==> src/rtl/mem_port_arbiter.sv <==
// mem_port_arbiter
// Shares one single-port synchronous memory between the instruction-fetch
// and data (load/store) requesters. One access issues per cycle. Read data
// comes back one cycle later and is steered to whichever requester issued it.
// Data wins contention, but a streak counter forces a fetch through after
// MAX_STREAK consecutive contested data grants.
module mem_port_arbiter #(
  parameter int XLEN       = 32,
  parameter int MAX_STREAK = 4
) (
  input  logic            clk,
  input  logic            rst,

  input  logic            i_req,
  input  logic [XLEN-1:0] i_addr,
  output logic            i_gnt,
  output logic            i_rvalid,
  output logic [XLEN-1:0] i_rdata,

  input  logic            d_req,
  input  logic            d_we,
  input  logic [XLEN-1:0] d_addr,
  input  logic [XLEN-1:0] d_wdata,
  output logic            d_gnt,
  output logic            d_rvalid,
  output logic [XLEN-1:0] d_rdata,

  output logic            mem_en,
  output logic            mem_we,
  output logic [XLEN-1:0] mem_addr,
  output logic [XLEN-1:0] mem_wdata,
  input  logic [XLEN-1:0] mem_rdata
);

  localparam int SW = $clog2(MAX_STREAK + 1);
  localparam logic [SW-1:0] MAX_Q = SW'(MAX_STREAK);

  typedef enum logic {
    OWNER_DATA  = 1'b0,
    OWNER_FETCH = 1'b1
  } owner_t;

  logic [SW-1:0] streak_q;
  logic          resp_valid_q;
  owner_t        resp_owner_q;

  logic data_win;
  logic fetch_win;
  logic issue;

  // Pick the winner: data by default, fetch when alone or when the streak
  // has reached its limit. Reset suppresses any issue.
  always_comb begin
    data_win  = 1'b0;
    fetch_win = 1'b0;
    if (!rst) begin
      if (d_req && (!i_req || (streak_q < MAX_Q))) begin
        data_win = 1'b1;
      end else if (i_req) begin
        fetch_win = 1'b1;
      end
    end
  end

  assign issue = data_win | fetch_win;
  assign i_gnt = fetch_win;
  assign d_gnt = data_win;

  // Memory port is driven straight from the winner; write data always comes
  // from the data side since fetch never writes.
  always_comb begin
    mem_en    = issue;
    mem_we    = data_win & d_we;
    mem_addr  = data_win ? d_addr : i_addr;
    mem_wdata = d_wdata;
  end

  // Count consecutive data grants that made a waiting fetch lose.
  always_ff @(posedge clk) begin
    if (rst) begin
      streak_q <= '0;
    end else if (data_win && i_req) begin
      streak_q <= (streak_q == MAX_Q) ? MAX_Q : streak_q + 1'b1;
    end else if (fetch_win || !i_req) begin
      streak_q <= '0;
    end
  end

  // Remember whether a read was issued and for whom, so the returning data
  // can be tagged one cycle later.
  always_ff @(posedge clk) begin
    if (rst) begin
      resp_valid_q <= 1'b0;
      resp_owner_q <= OWNER_DATA;
    end else begin
      resp_valid_q <= issue & ~mem_we;
      resp_owner_q <= fetch_win ? OWNER_FETCH : OWNER_DATA;
    end
  end

  assign i_rvalid = resp_valid_q && (resp_owner_q == OWNER_FETCH);
  assign d_rvalid = resp_valid_q && (resp_owner_q == OWNER_DATA);
  assign i_rdata  = mem_rdata;
  assign d_rdata  = mem_rdata;

endmodule

==> config.mk <==
export PLATFORM = ihp-sg13g2
export DESIGN_NAME = mem_port_arbiter
export DESIGN_NICKNAME = d
export VERILOG_FILES = /design/src/rtl/mem_port_arbiter.sv
export SDC_FILE = /design/constraint.sdc
export NUM_CORES = 1
export LEC_CHECK = 0
export ABC_AREA = 1
export BUFFER_PORTS_ARGS = -buffer_cell sg13g2_buf_2
export CAP_MARGIN = 20
export CORE_MARGIN = 20
export CORE_UTILIZATION = 28
export DETAILED_ROUTE_END_ITERATION = 10
export GPL_ROUTABILITY_DRIVEN = 0
export PLACE_DENSITY = 0.8
export SLEW_MARGIN = 20
export SYNTH_ARGS = -nofsm -noshare
export SYNTH_HDL_FRONTEND = slang
export SYNTH_SLANG_ARGS = --single-unit
==> constraint.sdc <==
create_clock -name clk -period 1.1 [get_ports clk]
set_clock_uncertainty 0.05 [all_clocks]
set_input_delay 0.33 -clock clk [delete_from_list [all_inputs] [get_ports clk]]
set_output_delay 0.33 -clock clk [all_outputs]
set_load 0.005 [all_outputs]
==> metrics.yaml, run 1 <==
sta:
  hold_viol_final: 0
  finalSetupTns_ns: -5.92
  max_freq_ghz: 0.775
  fin_crit_ns: 1.29
  drv_fanout: 0
  post-route-period-util_pct: 117
  drv_slew: 0
  hold_slack_ns: 0.231
  setup_ws_ns: -0.190
  slew_headroom_pct: 94.9
  max_slew.worst_pin.slew_ns: 0.129
  rsz0062_at_grt: "true"
  setup_viol: 36
synth:
  syn_inst: 237
  synthDistinctLibCells: 17
  syn_avg_cell_area_um2: 10.3
  ys_ff_latch: 5
  yosys_warnings: 1
  netlist_area_mm2: 0.00243
  ys_seq_area_share_pct: 10.1
setup_path:
  r2r-end: "resp_valid_q$_SDFF_PP0_"
  cp.required_ns: 0.72
  rr_startpoint: "streak_q[2]$_SDFFE_PP0P_"
  crit_fanout: 8
  end_kind: "output pin"
  r2r_cells: 7
  cp.arrival_ns: 0.91
  start_kind: "input port"
  path_class: "input port to output pin"
  worst-r2r-setup-slack_ns: 0.30
clocking:
  h-tree-depth: 1
  cts_buffers: 3
  cts_max_path_buffers: 2
  insertion_delay_ns: 0.16
  path_clk_slew_ns: 0.03
  cts_tree: "built"
  cts.sinks: 5
  clock-root-buffer: "buf_4"
cells_and_area:
  multi_input_area_mm2: 0.00120
  drive_gt1_share_pct: 69.9
  finalNetCount: 423
  seq_area_um2: 245
  fin_cells: 289
  fin_area_mm2: 0.00322
  syn2layout_area_growth_pct: 32.4
  fill_cells: 535
  post-route-util_pct: 39.9
  diodes: 0
drt:
  avgViaCountPerCell: 5.04
  firstDrtPassIters: 4
  ant_nets: 0
  drt-total-wl_um: 6980
  drcViolationCount: 0
  vias: 1457
  drt_iter0_drc: 67
  drt-wirelength-per-cell_um: 24.1
placed_design:
  dp.cells: 283
  portBuffers: 106
  preCtsSetupSlack_ns: -0.200
  hpwl_um: 6210
  place_area_mm2: 0.00301
grt:
  busiest_layer: "Metal2"
  grtUsagemetal3_pct: 7.55
  grt_max_degree: 9
  grt_pass1_vias: 1507
  grt_antenna_before_repair: 0
  grt_pass1_wl_um: 10100
  grt-ovfl-total: 0
  grtUsagemetal4_pct: 0.320
  grtUsageTotal_pct: 5.06
  use_metal2_pct: 13.1
pwr:
  p_per_area_mw_per_mm2: 246
  total_power_mw: 0.793
  cellLeakagePower_nw: 330
  ir_worst_vdd_mv: 4.07
die:
  die-area_mm2: 0.0177
  rows: 23
  die_w_um: 133
  dieHeight_um: 133
  start_util_pct: 30.2
  tapCellCount: 0
  core_area_mm2: 0.00805
  top_level_ports: 267
min_path:
  min_path_type: "register to register"
  hold_end: "streak_q[0]$_SDFFE_PP0P_"
  hold_depth: 1
  holdCritStartpoint: "streak_q[0]$_SDFFE_PP0P_"
run:
  cap_violations: 0
status:
  violations: "negative setup slack"
  status: "complete, but fails checks"
per-layer routing:
metal | up-vias | wire, µm | part of all wire [%]
Metal1 | 768 | - | -
Metal2 | 644 | 4040 | 58
Metal3 | 45 | 2790 | 40
Metal4 | 0 | 144 | 2.1
Metal5 | - | 0 | 0
how the worst max path moves through the flow:
stage | from | to | slack (ns)
detailed placement | i_req | mem_addr[27] | -0.20
global route | i_req | mem_addr[3] | -0.24
floorplan | i_req | mem_addr[0] | -0.08
global placement | rst | mem_addr[27] | -0.20
CTS | i_req | mem_addr[5] | -0.20
finish | rst | mem_addr[8] | -0.19
kinds of logic after synthesis:
group                     synth area share (%)
buffers and inverters                     41.3
xor gates and xnor gates                  1.19
DFF                                       10.1
other                                    0.299
and+or+nand+nor                           47.1
sequential cells by signal, indices dropped and copies added, names as in the netlist:
register	count
resp_owner_q	1
resp_valid_q	1
streak_q	3
layout by cell type, fill, tap and decap left out:
master / n
inv_2: 3
buf_1: 22
buf_2: 114
nor2_1: 3
buf_8: 13
nand2_2: 61
nor2b_1: 1
tiehi: 5
nand2_1: 9
buf_16: 2
inv_1: 4
nand4_1: 33
nand2b_1: 1
nor2_2: 1
nor2b_2: 1
buf_4: 7
dfrbpq_1: 5
xor2_1: 1
xnor2_1: 1
nand3_1: 2
synth_stat cells:
cell,n,share of area [%]
nor2b_1,2,0.75
inv_1,5,1.1
dfrbpq_1,5,10
nand2_2,55,25
xnor2_1,1,0.60
buf_1,105,31
xor2_1,1,0.60
nand2_1,15,4.5
inv_2,1,0.30
tiehi,1,0.30
buf_16,3,5.6
buf_8,3,2.9
nor2_1,3,0.90
nand3_1,2,0.75
nand4_1,33,15
nand2b_1,1,0.37
nor2_2,1,0.45
power breakdown:
| group | total (mW) | internal (mW) | switching [mW] |
|---|---|---|---|
| clock | 0.148 | 0.102 | 0.0462 |
| sequential | 0.255 | 0.253 | 0.00182 |
| combinational | 0.390 | 0.231 | 0.159 |
final cells by class:
cell class                      instances  area share (%)
Inverter                                6            1.18
Timing Repair Buffer                  155            51.3
Clock inverter                          1           0.169
Sequential cell                         5            7.61
Multi-Input combinational cell        114            37.3
Clock buffer                            3            1.35
Tie cell                                5            1.13
critical path, cell delays in order:
cell and delay, ns:
buf_2 0.06, inv_2 0.04, buf_4 0.11, buf_8 0.08, nand4_1 0.14, nand2_2 0.06, buf_2 0.08
what timing repair did:
action	CTS	global route
endpoints found under the setup margin	36	36
gates resized for setup	15	4
pin swaps	7	4
setup buffers	0	2
hold buffers	0	0
(Power assumes the default switching activity.)
==> run 2, diff against run 1 <==
--- a/config.mk
+++ b/config.mk
@@ -6,7 +6,7 @@
 export NUM_CORES = 1
 export LEC_CHECK = 0
 export ABC_AREA = 1
-export BUFFER_PORTS_ARGS = -buffer_cell sg13g2_buf_2
+export BUFFER_PORTS_ARGS = -buffer_cell sg13g2_buf_4
 export CAP_MARGIN = 20
 export CORE_MARGIN = 20
 export CORE_UTILIZATION = 28
==> metrics.yaml, run 2 (synthesis results as in run 1) <==
setup_path:
  path_class: "input port to output pin"
  rr_startpoint: "streak_q[2]$_SDFFE_PP0P_"
  crit_fanout: 6  # -2
  cp.arrival_ns: 0.96  # +0.05 ns
  cp.required_ns: 0.72  # about the same
  startpoint: "i_req"
  start_kind: "input port"
  end_kind: "output pin"
cells_and_area:
  fin_cells: 285  # -1.4%
  fin_area_mm2: 0.00392  # +22%
  fill_cells: 502  # -6.2%
  syn2layout_area_growth_pct: 61.3
  drive_gt1_share_pct: 72.6  # +2.7 points
  mostFrequentLayoutCells: "buf_4 (108), nand2_2 (63), nand4_1 (33), buf_8 (17), buf_1 (14)"
  layout.cells.most_common: "buf_4"
  largest_reg_flops: 3  # unchanged
  largest_register: "streak_q"
  post-route-util_pct: 48.7  # +8.7 points
  diodes: 0  # unchanged
  finalNetCount: 419  # -0.95%
  largestRegisters: "streak_q (3), resp_owner_q (1), resp_valid_q (1)"
clocking:
  clock-root-buffer: "buf_4"
  ctsHoldBuffers: 0  # unchanged
  cts_max_path_buffers: 2  # unchanged
  cts_tree: "built"
  h-tree-depth: 1  # unchanged
  path_clk_slew_ns: 0.03  # about the same
  cts_buffers: 3  # unchanged
  insertion_delay_ns: 0.16  # about the same
  cts.sinks: 5  # unchanged
sta:
  max_slew.worst_pin.slew_ns: 0.163  # +0.0348 ns
  post-route-period-util_pct: 122  # +4.8 points
  setup_ws_ns: -0.244  # -0.0532 ns
  drv_fanout: 0  # unchanged
  drv_slew: 0  # unchanged
  hold_viol_final: 0  # unchanged
  setup_viol: 36  # unchanged
  finalSetupTns_ns: -7.15  # -1.24 ns
  hold_slack_ns: 0.229  # -0.00145 ns
  max_freq_ghz: 0.744  # -4.0%
  slew_headroom_pct: 93.5  # -1.4 points
  fin_crit_ns: 1.34  # +0.0532 ns
  rsz0062_at_grt: "true"
drt:
  wirelength_metal2_um: 4450  # +10%
  metal4_wirelength_um: 86  # -40%
  avgViaCountPerCell: 5.00  # -0.75%
  drt-wirelength-per-cell_um: 26.5  # +9.7%
  ant_nets: 0  # unchanged
  firstDrtPassIters: 4  # unchanged
  drt_iter0_drc: 75  # +12%
  drt-total-wl_um: 7550  # +8.2%
  wl_metal3_um: 3020  # +8.2%
  vias: 1426  # -2.1%
  highest_layer: "Metal4"
  drcViolationCount: 0  # unchanged
grt:
  grt_antenna_before_repair: 0  # unchanged
  grtUsageTotal_pct: 5.56  # +0.49 points
  grt-ovfl-total: 0  # unchanged
  grt_max_degree: 9  # unchanged
  grt_pass1_vias: 1488  # -1.3%
  grt_pass1_wl_um: 10900  # +7.4%
run:
  cap_violations: 0  # unchanged
die:
  die-area_mm2: 0.0177  # unchanged
  top_level_ports: 267  # unchanged
  core_area_mm2: 0.00805  # unchanged
  dieHeight_um: 133  # unchanged
  rows: 23  # unchanged
  die_w_um: 133  # unchanged
  start_util_pct: 30.2  # unchanged
  tapCellCount: 0  # unchanged
placed_design:
  preCtsSetupSlack_ns: -0.272  # -0.0718 ns
  hpwl_um: 6580  # +6.0%
  place_area_mm2: 0.00355  # +18%
  dp.cells: 272  # -3.9%
  portBuffers: 106  # unchanged
pwr:
  p_sw_share_pct: 23.9  # -2.3 points
  cellLeakagePower_nw: 302  # -8.4%
  p_int_mw: 0.695  # +19%
  p_per_area_mw_per_mm2: 233  # -5.4%
  pwr-share-clk_pct: 16.1  # -2.6 points
  seqPwrFrac_pct: 27.9  # -4.2 points
  p_sw_mw: 0.218  # +5.3%
  pwr-share-comb_pct: 56.0  # +6.8 points
  total_power_mw: 0.914  # +15%
  ir_worst_vdd_mv: 1.36  # -67%
status:
  status: "complete, but fails checks"
  violations: "negative setup slack"
min_path:
  min_path_type: "register to register"
  holdCritStartpoint: "streak_q[0]$_SDFFE_PP0P_"
run 2: routing by layer:
metal / vias to the layer above / GRT usage, %
Metal1: 759 / -
Metal4: 0 / 0.320
Metal5: - / 0
Metal3: 33 / 8.00
Metal2: 634 / 14.8
run 2: area by class of cell:
type                            count  area [µm²]  share of cell area [%]
Timing Repair Buffer              151        2340                    59.8
Clock inverter                      1        5.44                   0.139
Sequential cell                     5         245                    6.25
Multi-Input combinational cell    114        1200                    30.7
Clock buffer                        3        43.5                    1.11
Inverter                            6        41.7                    1.06
Tie cell                            5        36.3                   0.926
run 2: power by group through the flow:
stage          Clock (mW)  Sequential [mW]  Combinational [mW]
2_1_floorplan           0            0.256               0.241
3_3_place_gp            0            0.257               0.463
3_5_place_dp            0            0.257               0.473
4_1_cts             0.151            0.255               0.508
5_1_grt             0.159            0.255               0.549
6_report            0.147            0.255               0.512
run 2: repair_timing:
action	4_1_cts	5_1_grt
setup buffers	7	3
setup endpoints to repair	36	36
gates resized for setup	23	11
pin swaps	3	2
cloned	0	0
run 2: path summary, 6_finish.rpt:
path | end | slack [ns] | cells after the start
setup / recovery | mem_addr[29] | -0.24 | 8
hold / removal | streak_q[0]$_SDFFE_PP0P_ | 0.23 | 1
setup reg to reg | resp_valid_q$_SDFF_PP0_ | 0.10 | 10
hold reg to reg | streak_q[0]$_SDFFE_PP0P_ | 0.23 | 1
run 2: critical path, stage by stage:
cell and delay [ns]:
buf_16 0.06, nand2_2 0.04, buf_2 0.08, buf_8 0.08, buf_8 0.07, nand4_1 0.15, nand2_2 0.06, buf_4 0.10
==> run 3, diff against run 2 <==
--- a/config.mk
+++ b/config.mk
@@ -13,6 +13,7 @@
 export DETAILED_ROUTE_END_ITERATION = 10
 export GPL_ROUTABILITY_DRIVEN = 0
 export PLACE_DENSITY = 0.8
+export SETUP_SLACK_MARGIN = 0.4
 export SLEW_MARGIN = 20
 export SYNTH_ARGS = -nofsm -noshare
 export SYNTH_HDL_FRONTEND = slang
==> metrics.yaml, run 3 (synthesis results as in run 1) <==
grt:
  grt_antenna_before_repair: 0  # unchanged
  grt_max_degree: 9  # unchanged
  grt_pass1_vias: 1496  # +0.54%
  grt-ovfl-total: 0  # unchanged
  grtUsageTotal_pct: 5.57  # +0.012 points
  grt_pass1_wl_um: 10800  # -0.40%
sta:
  setup_ws_ns: -0.222  # +0.0214 ns
  drv_fanout: 0  # unchanged
  max_slew.worst_pin.slew_ns: 0.154  # -0.00980 ns
  hold_slack_ns: 0.230  # +0.000804 ns
  post-route-period-util_pct: 120  # -1.9 points
  hold_viol_final: 0  # unchanged
  setup_viol: 36  # unchanged
  fin_crit_ns: 1.32  # -0.0214 ns
  rsz0062_at_grt: "true"
  drv_slew: 0  # unchanged
  slew_headroom_pct: 93.9  # +0.39 points
  finalSetupTns_ns: -7.10  # +0.0502 ns
  max_freq_ghz: 0.756  # +1.6%
drt:
  ant_nets: 0  # unchanged
  drt-wirelength-per-cell_um: 26.1  # -1.6%
  firstDrtPassIters: 4  # unchanged
  avgViaCountPerCell: 4.89  # -2.2%
  drt-total-wl_um: 7430  # -1.6%
  drt_iter0_drc: 38  # -49%
  wirelength_metal2_um: 3970  # -11%
  drcViolationCount: 0  # unchanged
  wl_metal3_um: 3400  # +13%
  metal4_wirelength_um: 63  # -27%
  vias: 1394  # -2.2%
cells_and_area:
  largest_reg_flops: 3  # unchanged
  largestRegisters: "streak_q (3), resp_owner_q (1), resp_valid_q (1)"
  mostFrequentLayoutCells: "buf_4 (103), nand2_2 (62), nand4_1 (33), buf_8 (22), buf_1 (13)"
  fin_area_mm2: 0.00394  # +0.51%
  largest_register: "streak_q"
  finalNetCount: 419  # unchanged
  layout.cells.most_common: "buf_4"
  syn2layout_area_growth_pct: 62.1
  fill_cells: 487  # -3.0%
  diodes: 0  # unchanged
  drive_gt1_share_pct: 74.4  # +1.8 points
  post-route-util_pct: 48.9  # +0.25 points
  fin_cells: 285  # unchanged
clocking:
  cts_buffers: 3  # unchanged
  h-tree-depth: 1  # unchanged
  cts.sinks: 5  # unchanged
  clock-root-buffer: "buf_4"
  cts_max_path_buffers: 2  # unchanged
  path_clk_slew_ns: 0.03  # about the same
  insertion_delay_ns: 0.16  # about the same
  cts_tree: "built"
min_path:
  min_path_type: "register to register"
  hold_depth: 1  # unchanged
placed_design:
  portBuffers: 106  # unchanged
  place_area_mm2: 0.00348  # -2.1%
  dp.cells: 272  # unchanged
  preCtsSetupSlack_ns: -0.253  # +0.0196 ns
  hpwl_um: 6380  # -3.0%
die:
  die-area_mm2: 0.0177  # unchanged
  dieHeight_um: 133  # unchanged
  core_area_mm2: 0.00805  # unchanged
  die_w_um: 133  # unchanged
  tapCellCount: 0  # unchanged
  top_level_ports: 267  # unchanged
  start_util_pct: 30.2  # unchanged
  rows: 23  # unchanged
status:
  violations: "negative setup slack"
  status: "complete, but fails checks"
setup_path:
  start_kind: "input port"
  cp_common_cell: "nand2_2"
  slowest_stage: "nand3_1"
  worstPathCellList: "buf_16 -> nand2_2 -> nand3_1 -> buf_2 -> buf_8 -> nand2_2 -> nand2_2 -> buf_8"
  cp.required_ns: 0.72  # about the same
  cp.arrival_ns: 0.94  # -0.02 ns
  r2r_cells: 4  # -6
  cp.depth: 8  # unchanged
  path_class: "input port to output pin"
  max_stage_delay_ns: 0.12  # -0.03 ns
  end_kind: "output pin"
  cp_top_family: "buffers and inverters"
  crit_buf_inv: 4  # -1
  crit_fanout: 8  # +2
pwr:
  total_power_mw: 0.923  # +1.0%
  ir_worst_vdd_mv: 8.28  # +510%
  p_per_area_mw_per_mm2: 234  # +0.49%
  cellLeakagePower_nw: 304  # +0.56%
run:
  cap_violations: 0  # unchanged
run 3: layout make-up:
| cell class | instances | area (µm²) | area share (%) |
|---|---|---|---|
| inverters | 6 | 43.5 | 1.11 |
| tie cells | 5 | 36.3 | 0.921 |
| multi-input cells | 114 | 1210 | 30.6 |
| repair buffers | 151 | 2360 | 59.8 |
| clock inverters | 1 | 5.44 | 0.138 |
| flip-flops and latches | 5 | 249 | 6.31 |
| clock buffers | 3 | 43.5 | 1.11 |
run 3: per-layer routing:
layer / vias to the layer above / track usage [%] / share of wire, %
Metal3: 39 / 8.90 / 46
Metal5: - / 0 / 0
Metal2: 596 / 13.6 / 53
Metal1: 759 / - / -
Metal4: 0 / 0.400 / 0.85
run 3: power by group:
group / switching (mW) / total, mW / internal, mW
Sequential: 0.00264 / 0.257 / 0.254
Combinational: 0.170 / 0.514 / 0.344
Clock: 0.0499 / 0.152 / 0.102
Total: 0.223 / 0.923 / 0.700
run 3: worst paths after layout:
path                                 start                        to  slack, ns
setup / recovery                     i_req              mem_addr[21]      -0.22
hold / removal    streak_q[0]$_SDFFE_PP0P_  streak_q[0]$_SDFFE_PP0P_       0.23
setup reg to reg  streak_q[2]$_SDFFE_PP0P_  streak_q[1]$_SDFFE_PP0P_       0.33
hold reg to reg   streak_q[0]$_SDFFE_PP0P_  streak_q[0]$_SDFFE_PP0P_       0.23
run 3: worst reg2reg max path, stage delays in order (launching register included):
cell,delay [ns]
dfrbpq_1,0.19
nand2_2,0.06
buf_4,0.11
nand3_1,0.15
nor2_1,0.09
run 3: what timing repair did:
action,CTS,global route
endpoints found under the setup margin,139,139
gates resized for setup,42,3
setup buffers,8,1
hold buffers,0,0
pin swaps,12,8
